File: config.mk
export PLATFORM = ihp-sg13g2
export DESIGN_NAME = barrel_shifter_pipe
export DESIGN_NICKNAME = d
export VERILOG_FILES = /design/src/rtl/shifter_pkg.sv /design/src/rtl/barrel_shift_stage.sv /design/src/rtl/barrel_shifter_pipe.sv
export SDC_FILE = /design/constraint.sdc
export NUM_CORES = 1
export LEC_CHECK = 0
export ABC_AREA = 1
export BUFFER_PORTS_ARGS = -buffer_cell sg13g2_buf_2
export CORE_MARGIN = 20
export CORE_UTILIZATION = 40
export CTS_CLUSTER_SIZE = 7
export DETAILED_ROUTE_END_ITERATION = 16
export PLACE_DENSITY = 0.7
export SLEW_MARGIN = 15
export SYNTH_ARGS = -nofsm -noshare
export SYNTH_HDL_FRONTEND = slang
export SYNTH_HIERARCHICAL = 1
export SYNTH_SLANG_ARGS = --single-unit
File: constraint.sdc
create_clock -name clk -period 2.13 [get_ports clk]
set_input_delay 0.1065 -clock clk [delete_from_list [all_inputs] [get_ports clk]]
set_output_delay 0.1065 -clock clk [all_outputs]
set_load 0.03 [all_outputs]
File: src/rtl/shifter_pkg.sv
// shifter_pkg: mode and direction encodings plus the bit-reverse helper shared by the shifter.
package shifter_pkg;
    typedef enum logic [1:0] {
        LOGICAL = 2'b00,
        ARITH   = 2'b01,
        ROTATE  = 2'b10,
        ILLEGAL = 2'b11
    } mode_t;
    localparam logic DIR_LEFT  = 1'b0;
    localparam logic DIR_RIGHT = 1'b1;
    localparam int   MAX_W     = 64;
    function automatic logic [MAX_W-1:0] bit_rev(input logic [MAX_W-1:0] v, input int w);
        bit_rev = '0;
        for (int i = 0; i < MAX_W; i++)
            if (i < w) bit_rev[i] = v[w-1-i];
    endfunction
endpackage

File: src/rtl/barrel_shift_stage.sv
// barrel_shift_stage: one registered left shift by SHIFT (when its amt bit is set) with valid/ready hold.
module barrel_shift_stage
    import shifter_pkg::*;
#(
    parameter int WIDTH = 8,
    parameter int SHIFT = 1,
    parameter int TAG_W = 4,
    localparam int AW   = $clog2(WIDTH)
) (
    input  logic             clk,
    input  logic             reset,
    input  logic             in_valid,
    output logic             in_ready,
    input  logic [WIDTH-1:0] in_data,
    input  logic [AW-1:0]    in_amt,
    input  logic             in_dir,
    input  logic [1:0]       in_mode,
    input  logic             in_sign,
    input  logic [TAG_W-1:0] in_tag,
    input  logic             in_err,
    output logic             out_valid,
    input  logic             out_ready,
    output logic [WIDTH-1:0] out_data,
    output logic [AW-1:0]    out_amt,
    output logic             out_dir,
    output logic [1:0]       out_mode,
    output logic             out_sign,
    output logic [TAG_W-1:0] out_tag,
    output logic             out_err
);
    localparam int K = $clog2(SHIFT);
    logic [SHIFT-1:0] fill;
    logic [WIDTH-1:0] shifted;
`ifdef SHIFTER_ROTATE_EN
    assign fill = (in_mode == ROTATE) ? in_data[WIDTH-1 -: SHIFT] : {SHIFT{in_sign}};
`else
    assign fill = {SHIFT{in_sign}};
`endif
    assign shifted  = in_amt[K] ? {in_data[WIDTH-SHIFT-1:0], fill} : in_data;
    assign in_ready = !out_valid || out_ready;
    always_ff @(posedge clk) begin
        if (reset) begin
            out_valid <= 1'b0;
            out_data  <= '0;
            out_amt   <= '0;
            out_dir   <= 1'b0;
            out_mode  <= '0;
            out_sign  <= 1'b0;
            out_tag   <= '0;
            out_err   <= 1'b0;
        end else if (in_ready) begin
            out_valid <= in_valid;
            if (in_valid) begin
                out_data <= shifted;
                out_amt  <= in_amt;
                out_dir  <= in_dir;
                out_mode <= in_mode;
                out_sign <= in_sign;
                out_tag  <= in_tag;
                out_err  <= in_err;
            end
        end
    end
endmodule

File: src/rtl/barrel_shifter_pipe.sv
// barrel_shifter_pipe: pipelined logical/arithmetic/rotate barrel shifter; rotate enabled by SHIFTER_ROTATE_EN.
module barrel_shifter_pipe
    import shifter_pkg::*;
#(
    parameter int WIDTH  = 8,
    parameter int TAG_W  = 4,
    localparam int NSTG  = $clog2(WIDTH)
) (
    input  logic             clk,
    input  logic             reset,
    input  logic             in_valid,
    output logic             in_ready,
    input  logic [WIDTH-1:0] in_data,
    input  logic [NSTG-1:0]  in_amt,
    input  logic             in_dir,
    input  logic [1:0]       in_mode,
    input  logic [TAG_W-1:0] in_tag,
    output logic             out_valid,
    input  logic             out_ready,
    output logic [WIDTH-1:0] out_data,
    output logic [TAG_W-1:0] out_tag,
    output logic             out_err
);
    logic             v    [NSTG+1];
    logic             rdy  [NSTG+1];
    logic [WIDTH-1:0] d    [NSTG+1];
    logic [NSTG-1:0]  a    [NSTG+1];
    logic             dir  [NSTG+1];
    logic [1:0]       m    [NSTG+1];
    logic             sgn  [NSTG+1];
    logic [TAG_W-1:0] t    [NSTG+1];
    logic             err  [NSTG+1];
    logic             unused_ok;
    assign v[0]   = in_valid;
    assign d[0]   = (in_dir == DIR_RIGHT) ? WIDTH'(bit_rev(MAX_W'(in_data), WIDTH)) : in_data;
    assign a[0]   = in_amt;
    assign dir[0] = in_dir;
    assign m[0]   = in_mode;
    assign sgn[0] = (in_mode == ARITH) && (in_dir == DIR_RIGHT) && in_data[WIDTH-1];
    assign t[0]   = in_tag;
`ifdef SHIFTER_ROTATE_EN
    assign err[0] = in_mode == ILLEGAL;
`else
    assign err[0] = in_mode[1];
`endif
    assign in_ready  = rdy[0];
    assign rdy[NSTG] = out_ready;
    for (genvar i = 0; i < NSTG; i++) begin : g_stg
        barrel_shift_stage #(
            .WIDTH (WIDTH),
            .SHIFT (1 << i),
            .TAG_W (TAG_W)
        ) u_stg (
            .clk       (clk),
            .reset     (reset),
            .in_valid  (v[i]),
            .in_ready  (rdy[i]),
            .in_data   (d[i]),
            .in_amt    (a[i]),
            .in_dir    (dir[i]),
            .in_mode   (m[i]),
            .in_sign   (sgn[i]),
            .in_tag    (t[i]),
            .in_err    (err[i]),
            .out_valid (v[i+1]),
            .out_ready (rdy[i+1]),
            .out_data  (d[i+1]),
            .out_amt   (a[i+1]),
            .out_dir   (dir[i+1]),
            .out_mode  (m[i+1]),
            .out_sign  (sgn[i+1]),
            .out_tag   (t[i+1]),
            .out_err   (err[i+1])
        );
    end
    assign out_valid = v[NSTG];
    assign out_data  = (dir[NSTG] == DIR_RIGHT) ? WIDTH'(bit_rev(MAX_W'(d[NSTG]), WIDTH)) : d[NSTG];
    assign out_tag   = t[NSTG];
    assign out_err   = err[NSTG];
    assign unused_ok = ^{a[NSTG], m[NSTG], sgn[NSTG]};
endmodule

== Yosys cells after proc, flatten, opt, wreduce, memory -nomap -nowiden ==
Cells that the tools add are included.

* Bits in registers: 53
* Input bits: 22
* Output and inout bits: 15
* Word-level logic and storage cells: 36

* Equality and inequality tests: 1
* Mux-type cells: 5
* Reduce and logical (&&, ||, !) cells: 11

{| class="wikitable"
|+ Operators with widths
! cell !! number
|-
| two-way mux 8 bit || 5
|-
| AND reduction 2 bit || 3
|-
| zero test 1 bit || 3
|-
| logical OR 1 bit || 3
|-
| equality test 2 x 1 -> 1 bit (second input constant) || 1
|-
| logical AND 1 bit || 2
|}

== Longest topological paths before layout ==
Gate-level depths: netlist of run 1.

* Depth in word-level cells: 5
* Mapped depth: 13
* Gate-level depth less buffers: 10

== By module ==
The synthesis of run 1 kept the hierarchy.

{| class="wikitable"
|+ Modules (own cells, without submodules)
! module !! times used !! cells each !! area an instance (µm²) !! sequential area each (µm²)
|-
| barrel_shift_stage (g_stg[2].u_stg) || 1 || 153 || 2097.4 || 1028.8
|-
| barrel_shift_stage (g_stg[0].u_stg) || 1 || 155 || 2033.9 || 1028.8
|-
| barrel_shift_stage (g_stg[1].u_stg) || 1 || 155 || 2032.1 || 1028.8
|-
| barrel_shifter_pipe || 1 || 55 || 484.4 || 0.0
|}

== Worst setup path after synthesis of run 1 ==
Ideal clock, no wire load.

* Path type: register to register
* Start: reg g_stg[2].u_stg.out_valid
* End: reg g_stg[0].u_stg.out_data[2]
* Library setup time: 118 ps
* Arrival time: 1173 ps
* Data required time: 2012 ps
* Slack: 838 ps
* Stages on the path, launching flop included: 13
* Buffers on the path: 3
* Clock period less this slack: 1292 ps
* Cells stage by stage: dfrbpq_1 > nand2_2 > buf_2 > inv_2 > nand2_2 > buf_2 > inv_2 > nand2_2 > nand2_2 > buf_4 > nand2_1 > nand2_1 > nor2_1

{| class="wikitable"
|+ RTL lines
! what !! RTL line !! text
|-
| start, declared || barrel_shift_stage.sv:21 || <nowiki>output logic out_valid,</nowiki>
|-
| start signal, assigned || barrel_shift_stage.sv:52 || <nowiki>out_valid <= in_valid;</nowiki>
|-
| end signal, assigned || barrel_shift_stage.sv:54 || <nowiki>out_data <= shifted;</nowiki>
|-
| end, declared || barrel_shift_stage.sv:23 || <nowiki>output logic [WIDTH-1:0] out_data,</nowiki>
|}

==> out/qor.yml, run 1 <==
dpl.hpwl_microns: 6723
tns_ps: 0
clockRootBuffer: "buf_4"
fill_cells: 864
finalNonFillerCells: 540
via_count: 2614
wl_per_cell_microns: 15.17
setup_viol: 0
setup_ws_ps: 973.9
cts_resized: 0
clock_path_buffers: 2
die_h_microns: 157.4
area_growth_pct: 12.11
cts_tree: "done"
die_w_microns: 157.4
fmax_mhz: 865.0
leakage_nw: 454.7
cts_sinks: 50
place_congestion: 0.5117
insertion_delay_ps: 240
htreeDepth: 3
ys_warn_count: 6
drive_gt1_share_pct: 12.96
outcome: "finished, final reports clean"
core.rowCount: 30
ir_drop_uv: 5824
die-area_sq_mm: 0.02477
nets: 558
multi_input_area_sq_mm: 0.002273
grt_max_degree: 9
drcViolationCount: 0
port-buffer-count: 36
crit_fanout: 8
min_path_cells: 2
endpoint_kind: "output pin"
seqCellArea_sq_mm: 0.002449
drt_pass1_iterations: 4
n_tap_cell: 0
crit_type: "reg -> out"
floorplan.initialDensity_pct: 41.50
fin_crit_ps: 1156
grt_usage_pct: 4.819
finalCritPeriodShare_pct: 54.28
rsz0062_at_grt: "false"
hold_class: "in -> reg"
grt.overflow.total: 0
cts_setup_buffers: 0
detail_route.vias_per_cell: 4.841
tightest_slew_ps: 223.1
cp.arrival_ps: 1050
cts-buffers-inserted: 9
syn_area_sq_mm: 0.005512
num_antenna_cells: 0
totalWireLength_microns: 8191
post-place-ws_ps: 1130
antenna_found_initial: 0
r2r_cells: 10
synthCells: 443
syn_avg_cell_area_sq_um: 12.44
fin_skew_ps: 3.733
pin_count: 37
required_ps: 2020
placedCellCount: 525
antenna_left: 0
hold_viol: 0
drt_iter0_drc: 123
grt_pass1_wl_microns: 13770
slew_headroom_pct: 91.10
drv_fanout: 0
p_per_area_mw_per_mm2: 311.7
finalMaxSlewViolations: 0
cts.clk_slew.worst_paths_ps: 50
grt_pass1_vias: 2661
ctsHoldBuffers: 0
start_kind: "flop"
drv_cap: 0
core-area_sq_mm: 0.01328
worst max-delay path: stages, from the launching register on:
cell and delay (ps):
dfrbpq_1 200, nand2_2 80, inv_2 40, nand2_2 80, inv_2 40, nand2_2 90
buf_1 150, buf_2 140
through the flow:
step                      area [sq um]  utilization, %  hold WS, ps  power [mW]
after global routing              6180           46.53        18.57       2.007
after floorplan                   5853               -        159.2       1.530
after global placement            6017           45.30        280.0       1.571
after CTS                         6180           46.53        23.24       1.945
after detailed placement          6017           45.30        282.3       1.577
final                             6180           46.53        31.92       1.926
metal layers:
| metal | up-vias | routed length, microns | track usage, % |
|---|---|---|---|
| Metal5 | - | 0 | 0 |
| Metal1 | 1477 | - | - |
| Metal3 | 43 | 3795 | 7.918 |
| Metal2 | 1094 | 4189 | 11.79 |
| Metal4 | 0 | 205 | 0 |
power breakdown:
group | switching (mW) | internal, mW | total (mW)
clock | 0.202 | 0.164 | 0.366
sequential | 0.0202 | 1.33 | 1.35
combinational | 0.132 | 0.0766 | 0.209
layout by cell type, fill, tap and decap left out:
master and count:
a21oi_1 3, buf_1 22, buf_2 36, buf_4 9
dfrbpq_1 50, inv_1 73, inv_2 6, inv_8 2
nand2_1 141, nand2_2 8, nand3_1 24, nor2_1 83
nor2_2 9, nor2b_1 3, o21ai_1 21, tiehi 50
flip-flops by register name (all words and copies together), names as in the netlist:
| name | flops |
|---|---|
| g_stg.u_stg/out_data | 24 |
| g_stg.u_stg/out_tag | 12 |
| g_stg.u_stg/out_amt | 3 |
| g_stg.u_stg/out_dir | 3 |
| g_stg.u_stg/out_err | 3 |
| g_stg.u_stg/out_valid | 3 |
| g_stg.u_stg/out_sign | 2 |
worst paths after layout:
check | start | end | slack [ps]
hold / removal | reset | g_stg[0].u_stg/out_valid | 30
setup reg to reg | g_stg[2].u_stg/out_valid | g_stg[0].u_stg/out_data[6] | 1130
setup / recovery | g_stg[2].u_stg/out_valid | in_ready | 970
hold reg to reg | g_stg[1].u_stg/out_dir | g_stg[1].u_stg/out_dir | 310
layout make-up:
cell class,count,share of cell area (%)
Tie cell,50,5.872
Sequential cell,50,39.64
Clock buffer,9,2.114
Timing Repair Buffer,58,7.868
Inverter,75,7.193
Clock inverter,6,0.5285
Multi-Input combinational cell,292,36.79
(Power assumes the default switching activity.)
==> run 2, diff against run 1 <==
==> constraint.sdc (replaced) <==
create_clock -name clk -period 1.1 [get_ports clk]
set_input_delay 0.055 -clock clk [delete_from_list [all_inputs] [get_ports clk]]
set_output_delay 0.055 -clock clk [all_outputs]
set_load 0.03 [all_outputs]
==> run 2 against run 1 <==
  * Core utilization grew 0.96 points
  * Sequential power grew 94%
  * Final cell count grew 0.93%
  * Power grew 95%
  * Clock skew is essentially flat
  * Worst hold slack gained 43 ps
  * Die area is the same
  * Via count shrank 1.5%
  * Combinational power grew 96%
  * Wire length shrank 0.82%
  * Critical path type unchanged
  * Highest routed layer unchanged
==> out/qor.yml, run 2 (synthesis results as in run 1) <==
outcome: "finished, final reports clean"
final_cell_mix: "nand2_1 (141), inv_1 (73), nor2_1 (70), tiehi (50), dfrbpq_1 (49)"
hold_viol: 0
antenna_found_initial: 0
crit_fanout: 8
hold_start: "in_tag[1]"
fin_crit_ps: 1025
floorplan.initialDensity_pct: 41.50
min_to: "g_stg[0].u_stg/out_tag[1]"
p_per_area_mw_per_mm2: 595.0
n_tap_cell: 0
tightest_slew_ps: 153.9
area_growth_pct: 14.42
drt_pass1_iterations: 4
nets: 563
port-buffer-count: 36
totalWireLength_microns: 8124
dpl.hpwl_microns: 6443
drv_fanout: 0
num_antenna_cells: 0
required_ps: 1040
start_kind: "flop"
post-place-ws_ps: 37.78
cts_tree: "done"
clockRootBuffer: "buf_4"
wl_per_cell_microns: 14.91
setup_ws_ps: 74.75
die_h_microns: 157.4
cpMostUsedCell: "nand2_2"
leakage_nw: 450.3
antenna_left: 0
crit_slowest_cell: "dfrbpq_2"
drv_cap: 0
setup_viol: 0
r2r_cells: 10
r2r_end: "g_stg[0].u_stg/out_dir"
top_register: "g_stg.u_stg/out_data"
htreeDepth: 3
cpPeakStageDelay_ps: 200
cts.clk_slew.worst_paths_ps: 50
die-area_sq_mm: 0.02477
ir_drop_uv: 14750
grt.overflow.total: 0
grt_pass1_vias: 2578
finalCritPeriodShare_pct: 93.20
fmax_mhz: 975.4
pin_count: 37
path_cells: "nand2_2 > inv_4 > nand2_2 > inv_4 > nand2_2 > buf_8 > buf_2"
tns_ps: 0
crit_type: "reg -> out"
mostFrequentLayoutCell: "nand2_1"
cts_sinks: 50
core.rowCount: 30
drt_iter0_drc: 94
finalMaxSlewViolations: 0
grt_pass1_wl_microns: 13300
utilization_pct: 47.49
grt_max_degree: 9
largestRegisters: "g_stg.u_stg/out_data (24), g_stg.u_stg/out_tag (12)"
endpoint_kind: "output pin"
drcViolationCount: 0
largest_register_ffs: 24
slew_headroom_pct: 93.86
cts-buffers-inserted: 9
fin_skew_ps: 3.817
via_count: 2574
cp.arrival_ps: 970
drive_gt1_share_pct: 16.51
r2r_setup_slack_ps: 100
place_congestion: 0.5017
grt_usage_pct: 4.623
min_path_cells: 5
r2r-start: "g_stg[2].u_stg/out_valid"
critPathBufInv: 4
die_w_microns: 157.4
hold_class: "in -> reg"
cpLargestDelayFamily: "buffers and inverters"
core-area_sq_mm: 0.01328
clock_path_buffers: 2
detail_route.vias_per_cell: 4.723
insertion_delay_ps: 240
## run 2: metal layers
metal | share of wire (%) | global-route usage, % | wire, microns
Metal3 | 44 | 7.400 | 3561
Metal5 | 0 | 0 | 0
Metal2 | 55 | 11.57 | 4498
Metal4 | 0.79 | 0 | 64
## run 2: worst max-delay path by stage
| stage | from | endpoint | slack [ps] | cells past startpoint |
|---|---|---|---|---|
| floorplan | g_stg[2].u_stg/out_valid | g_stg[0].u_stg/out_amt[1] | -30 | 12 |
| global placement | g_stg[2].u_stg/out_valid | g_stg[0].u_stg/out_data[2] | 100 | 9 |
| detailed placement | g_stg[2].u_stg/out_valid | g_stg[0].u_stg/out_data[2] | 40 | 10 |
| CTS | g_stg[2].u_stg/out_valid | g_stg[0].u_stg/out_data[7] | 10 | 9 |
| global route | g_stg[2].u_stg/out_valid | in_ready | -3 | 7 |
| finish | g_stg[2].u_stg/out_valid | in_ready | 70 | 7 |
## run 2: power breakdown
part	internal [mW]	switching, mW
sequential	2.58	0.0424
clock	0.318	0.405
combinational	0.156	0.253
## run 2: timing repair
item,in CTS,in global routing
setup buffers,0,4
hold buffers,1,0
resized for setup,2,4
endpoints found under the hold margin,3,0
setup endpoints to repair,1,10
## run 2: area by class of cell
class / instances / area, sq um
Timing Repair Buffer: 63 / 557.0
Fill cell: 856 / 6975
Tie cell: 50 / 362.9
Sequential cell: 50 / 2451
Clock buffer: 9 / 130.6
Inverter: 75 / 451.8
Clock inverter: 6 / 32.66
Multi-Input combinational cell: 292 / 2321
## run 2: through the flow
stage          instances  area [sq um]  hold WS [ps]  total power [mW]
3_5_place_dp         525          6076         237.1             3.059
6_report             545          6307         75.12             3.752
4_1_cts              541          6263         66.87             3.781
5_1_grt              545          6307         56.27             3.904
3_3_place_gp         525          6076         228.9             3.046
2_1_floorplan        490          5948         107.7             2.976
## run 2: worst min-delay path: stages
cell and delay, ps:
buf_2 60, inv_1 30, nand3_1 80, nand2_1 40
nor2_1 30
==> run 3, diff against run 2 <==
--- a/config.mk
+++ b/config.mk
@@ -6,7 +6,7 @@
 export NUM_CORES = 1
 export LEC_CHECK = 0
 export ABC_AREA = 1
-export BUFFER_PORTS_ARGS = -buffer_cell sg13g2_buf_2
+export BUFFER_PORTS_ARGS = -buffer_cell sg13g2_buf_4
 export CORE_MARGIN = 20
 export CORE_UTILIZATION = 40
 export CTS_CLUSTER_SIZE = 7
==> run 3 against run 2 <==
  * Critical path type is now reg -> reg
  * Fmax is 2.7% higher
  * Via count fell by 1.7%
  * Combinational power is 6.4% higher
  * Worst hold slack worse by 43 ps
  * Sequential share of layout area is 1.1 points lower
  * Final cell count down 0.18%
  * Sequential power about the same
  * Design area up 2.9%
  * Critical endpoint is now g_stg[0].u_stg/out_tag[0]
  * Critical path depth up 3
  * Largest power group unchanged
==> out/qor.yml, run 3 (synthesis results as in run 1) <==
crit_start: "g_stg[2].u_stg/out_valid"
area_growth_pct: 17.71
start_kind: "flop"
rsz0062_at_grt: "false"
required_ps: 1210
drcViolationCount: 0
drive_gt1_share_pct: 16.18
detail_route.vias_per_cell: 4.649
wl_per_cell_microns: 14.67
drv_cap: 0
die_w_microns: 157.4
clkPwrFrac_pct: 18.9
fill_cells: 828
tightest_slew_ps: 219.3
outcome: "finished, final reports clean"
gr-usage-metal2_pct: 11.25
fmax_mhz: 1001
top_register: "g_stg.u_stg/out_data"
insertion_delay_ps: 230
totalWireLength_microns: 7983
clock_path_buffers: 2
largest_register_ffs: 24
finalCritPeriodShare_pct: 90.78
finalMaxSlewViolations: 0
clockRootBuffer: "buf_4"
nets: 562
min_path_cells: 3
core.rowCount: 30
n_tap_cell: 0
port-buffer-count: 36
grt_use_metal4_pct: 0
antenna_left: 0
leakage_nw: 445.5
tns_ps: 0
p_sw_share_pct: 18.30
intPower_mw: 3.079
post-place-ws_ps: 23.28
p_total_mw: 3.769
endpoint_kind: "flop"
r2r-start: "g_stg[2].u_stg/out_valid"
antenna_found_initial: 0
r2r_setup_slack_ps: 100
via_count: 2529
num_antenna_cells: 0
cts_tree: "done"
floorplan.initialDensity_pct: 41.50
cts_sinks: 50
place_congestion: 0.4996
grt_usage_pct: 4.627
cts.clk_slew.worst_paths_ps: 50
design_area_sq_mm: 0.006488
final_cell_mix: "nand2_1 (141), inv_1 (73), nor2_1 (70), tiehi (50), dfrbpq_1 (49)"
p_per_area_mw_per_mm2: 580.9
core-area_sq_mm: 0.01328
drv_fanout: 0
hold_class: "in -> reg"
htreeDepth: 3
crit_type: "reg -> reg"
grt.overflow.total: 0
grt_pass1_vias: 2544
p_comb_share_pct: 11.5
r2r_cells: 10
slew_headroom_pct: 91.26
cp.arrival_ps: 1110
drt_pass1_iterations: 4
grt_busiest_layer: "Metal2"
p_seq_share_pct: 69.5
dpl.hpwl_microns: 6376
pin_count: 37
min_to: "g_stg[0].u_stg/out_valid"
r2r_end: "g_stg[0].u_stg/out_tag[0]"
grt_pass1_wl_microns: 13270
setup_viol: 0
dpl_cell_area_sq_mm: 0.006276
drt_iter0_drc: 140
setup_ws_ps: 101.4
p_switching_mw: 0.6899
fin_skew_ps: 3.691
crit_fanout: 7
largestRegisters: "g_stg.u_stg/out_data (24), g_stg.u_stg/out_tag (12)"
cts-buffers-inserted: 9
mostFrequentLayoutCell: "nand2_1"
fin_crit_ps: 998.6
hold_start: "in_valid"
ir_drop_uv: 9689
grt_max_degree: 9
die-area_sq_mm: 0.02477
die_h_microns: 157.4
hold_viol: 0
metal3_usage_pct: 7.659
==> run 3: how the worst max path moves through the flow <==
stage,to,cells past startpoint
2_1_floorplan,g_stg[0].u_stg/out_amt[1],12
3_3_place_gp,g_stg[0].u_stg/out_data[2],9
3_5_place_dp,g_stg[0].u_stg/out_data[1],9
4_1_cts,g_stg[0].u_stg/out_data[1],9
5_1_grt,out_data[2],4
6_report,g_stg[0].u_stg/out_tag[0],10
==> run 3: routing by layer <==
metal	vias up	wire, microns
Metal1	1481	-
Metal2	1027	4224
Metal4	0	157
Metal3	21	3601
Metal5	-	0
==> run 3: power groups by stage <==
stage | combinational [mW] | clock (mW) | sequential, mW
after floorplan | 0.325 | 0 | 2.65
after global placement | 0.423 | 0 | 2.65
after detailed placement | 0.431 | 0 | 2.65
after CTS | 0.436 | 0.756 | 2.62
after global routing | 0.497 | 0.831 | 2.62
final | 0.435 | 0.714 | 2.62
==> run 3: per-stage QoR <==
step | hold slack (ps) | instances | util (%)
after global routing | 20.94 | 544 | 48.85
after floorplan | 107.7 | 490 | -
after detailed placement | 217.2 | 525 | 47.25
after CTS | 14.61 | 541 | 48.62
after global placement | 212.3 | 525 | 47.25
final | 31.92 | 544 | 48.85
==> run 3: worst max-delay path, cell delays in order, from the launching register on <==
cell,delay [ps]
dfrbpq_2,200
nand2_2,80
inv_4,30
nand2_2,70
inv_4,30
nand2_2,80
nand2_2,80
inv_2,90
buf_1,120
nor2_2,60
nor2_1,50
==> run 3: timing repair <==
item | CTS | global route
pin swaps | 0 | 1
hold buffers | 1 | 0
endpoints found under the setup margin | 1 | 12
setup buffers | 0 | 3
resized for setup | 1 | 3
hold endpoints to repair | 3 | 0
==> run 3: cell type report <==
class	instances	area, sq um	area share [%]
Tie cell	50	362.9	5.593
Clock inverter	6	32.66	0.5034
Clock buffer	9	130.6	2.013
Multi-Input combinational cell	292	2321	35.77
Sequential cell	50	2451	37.78
Inverter	75	451.8	6.963
Timing Repair Buffer	62	738.5	11.38
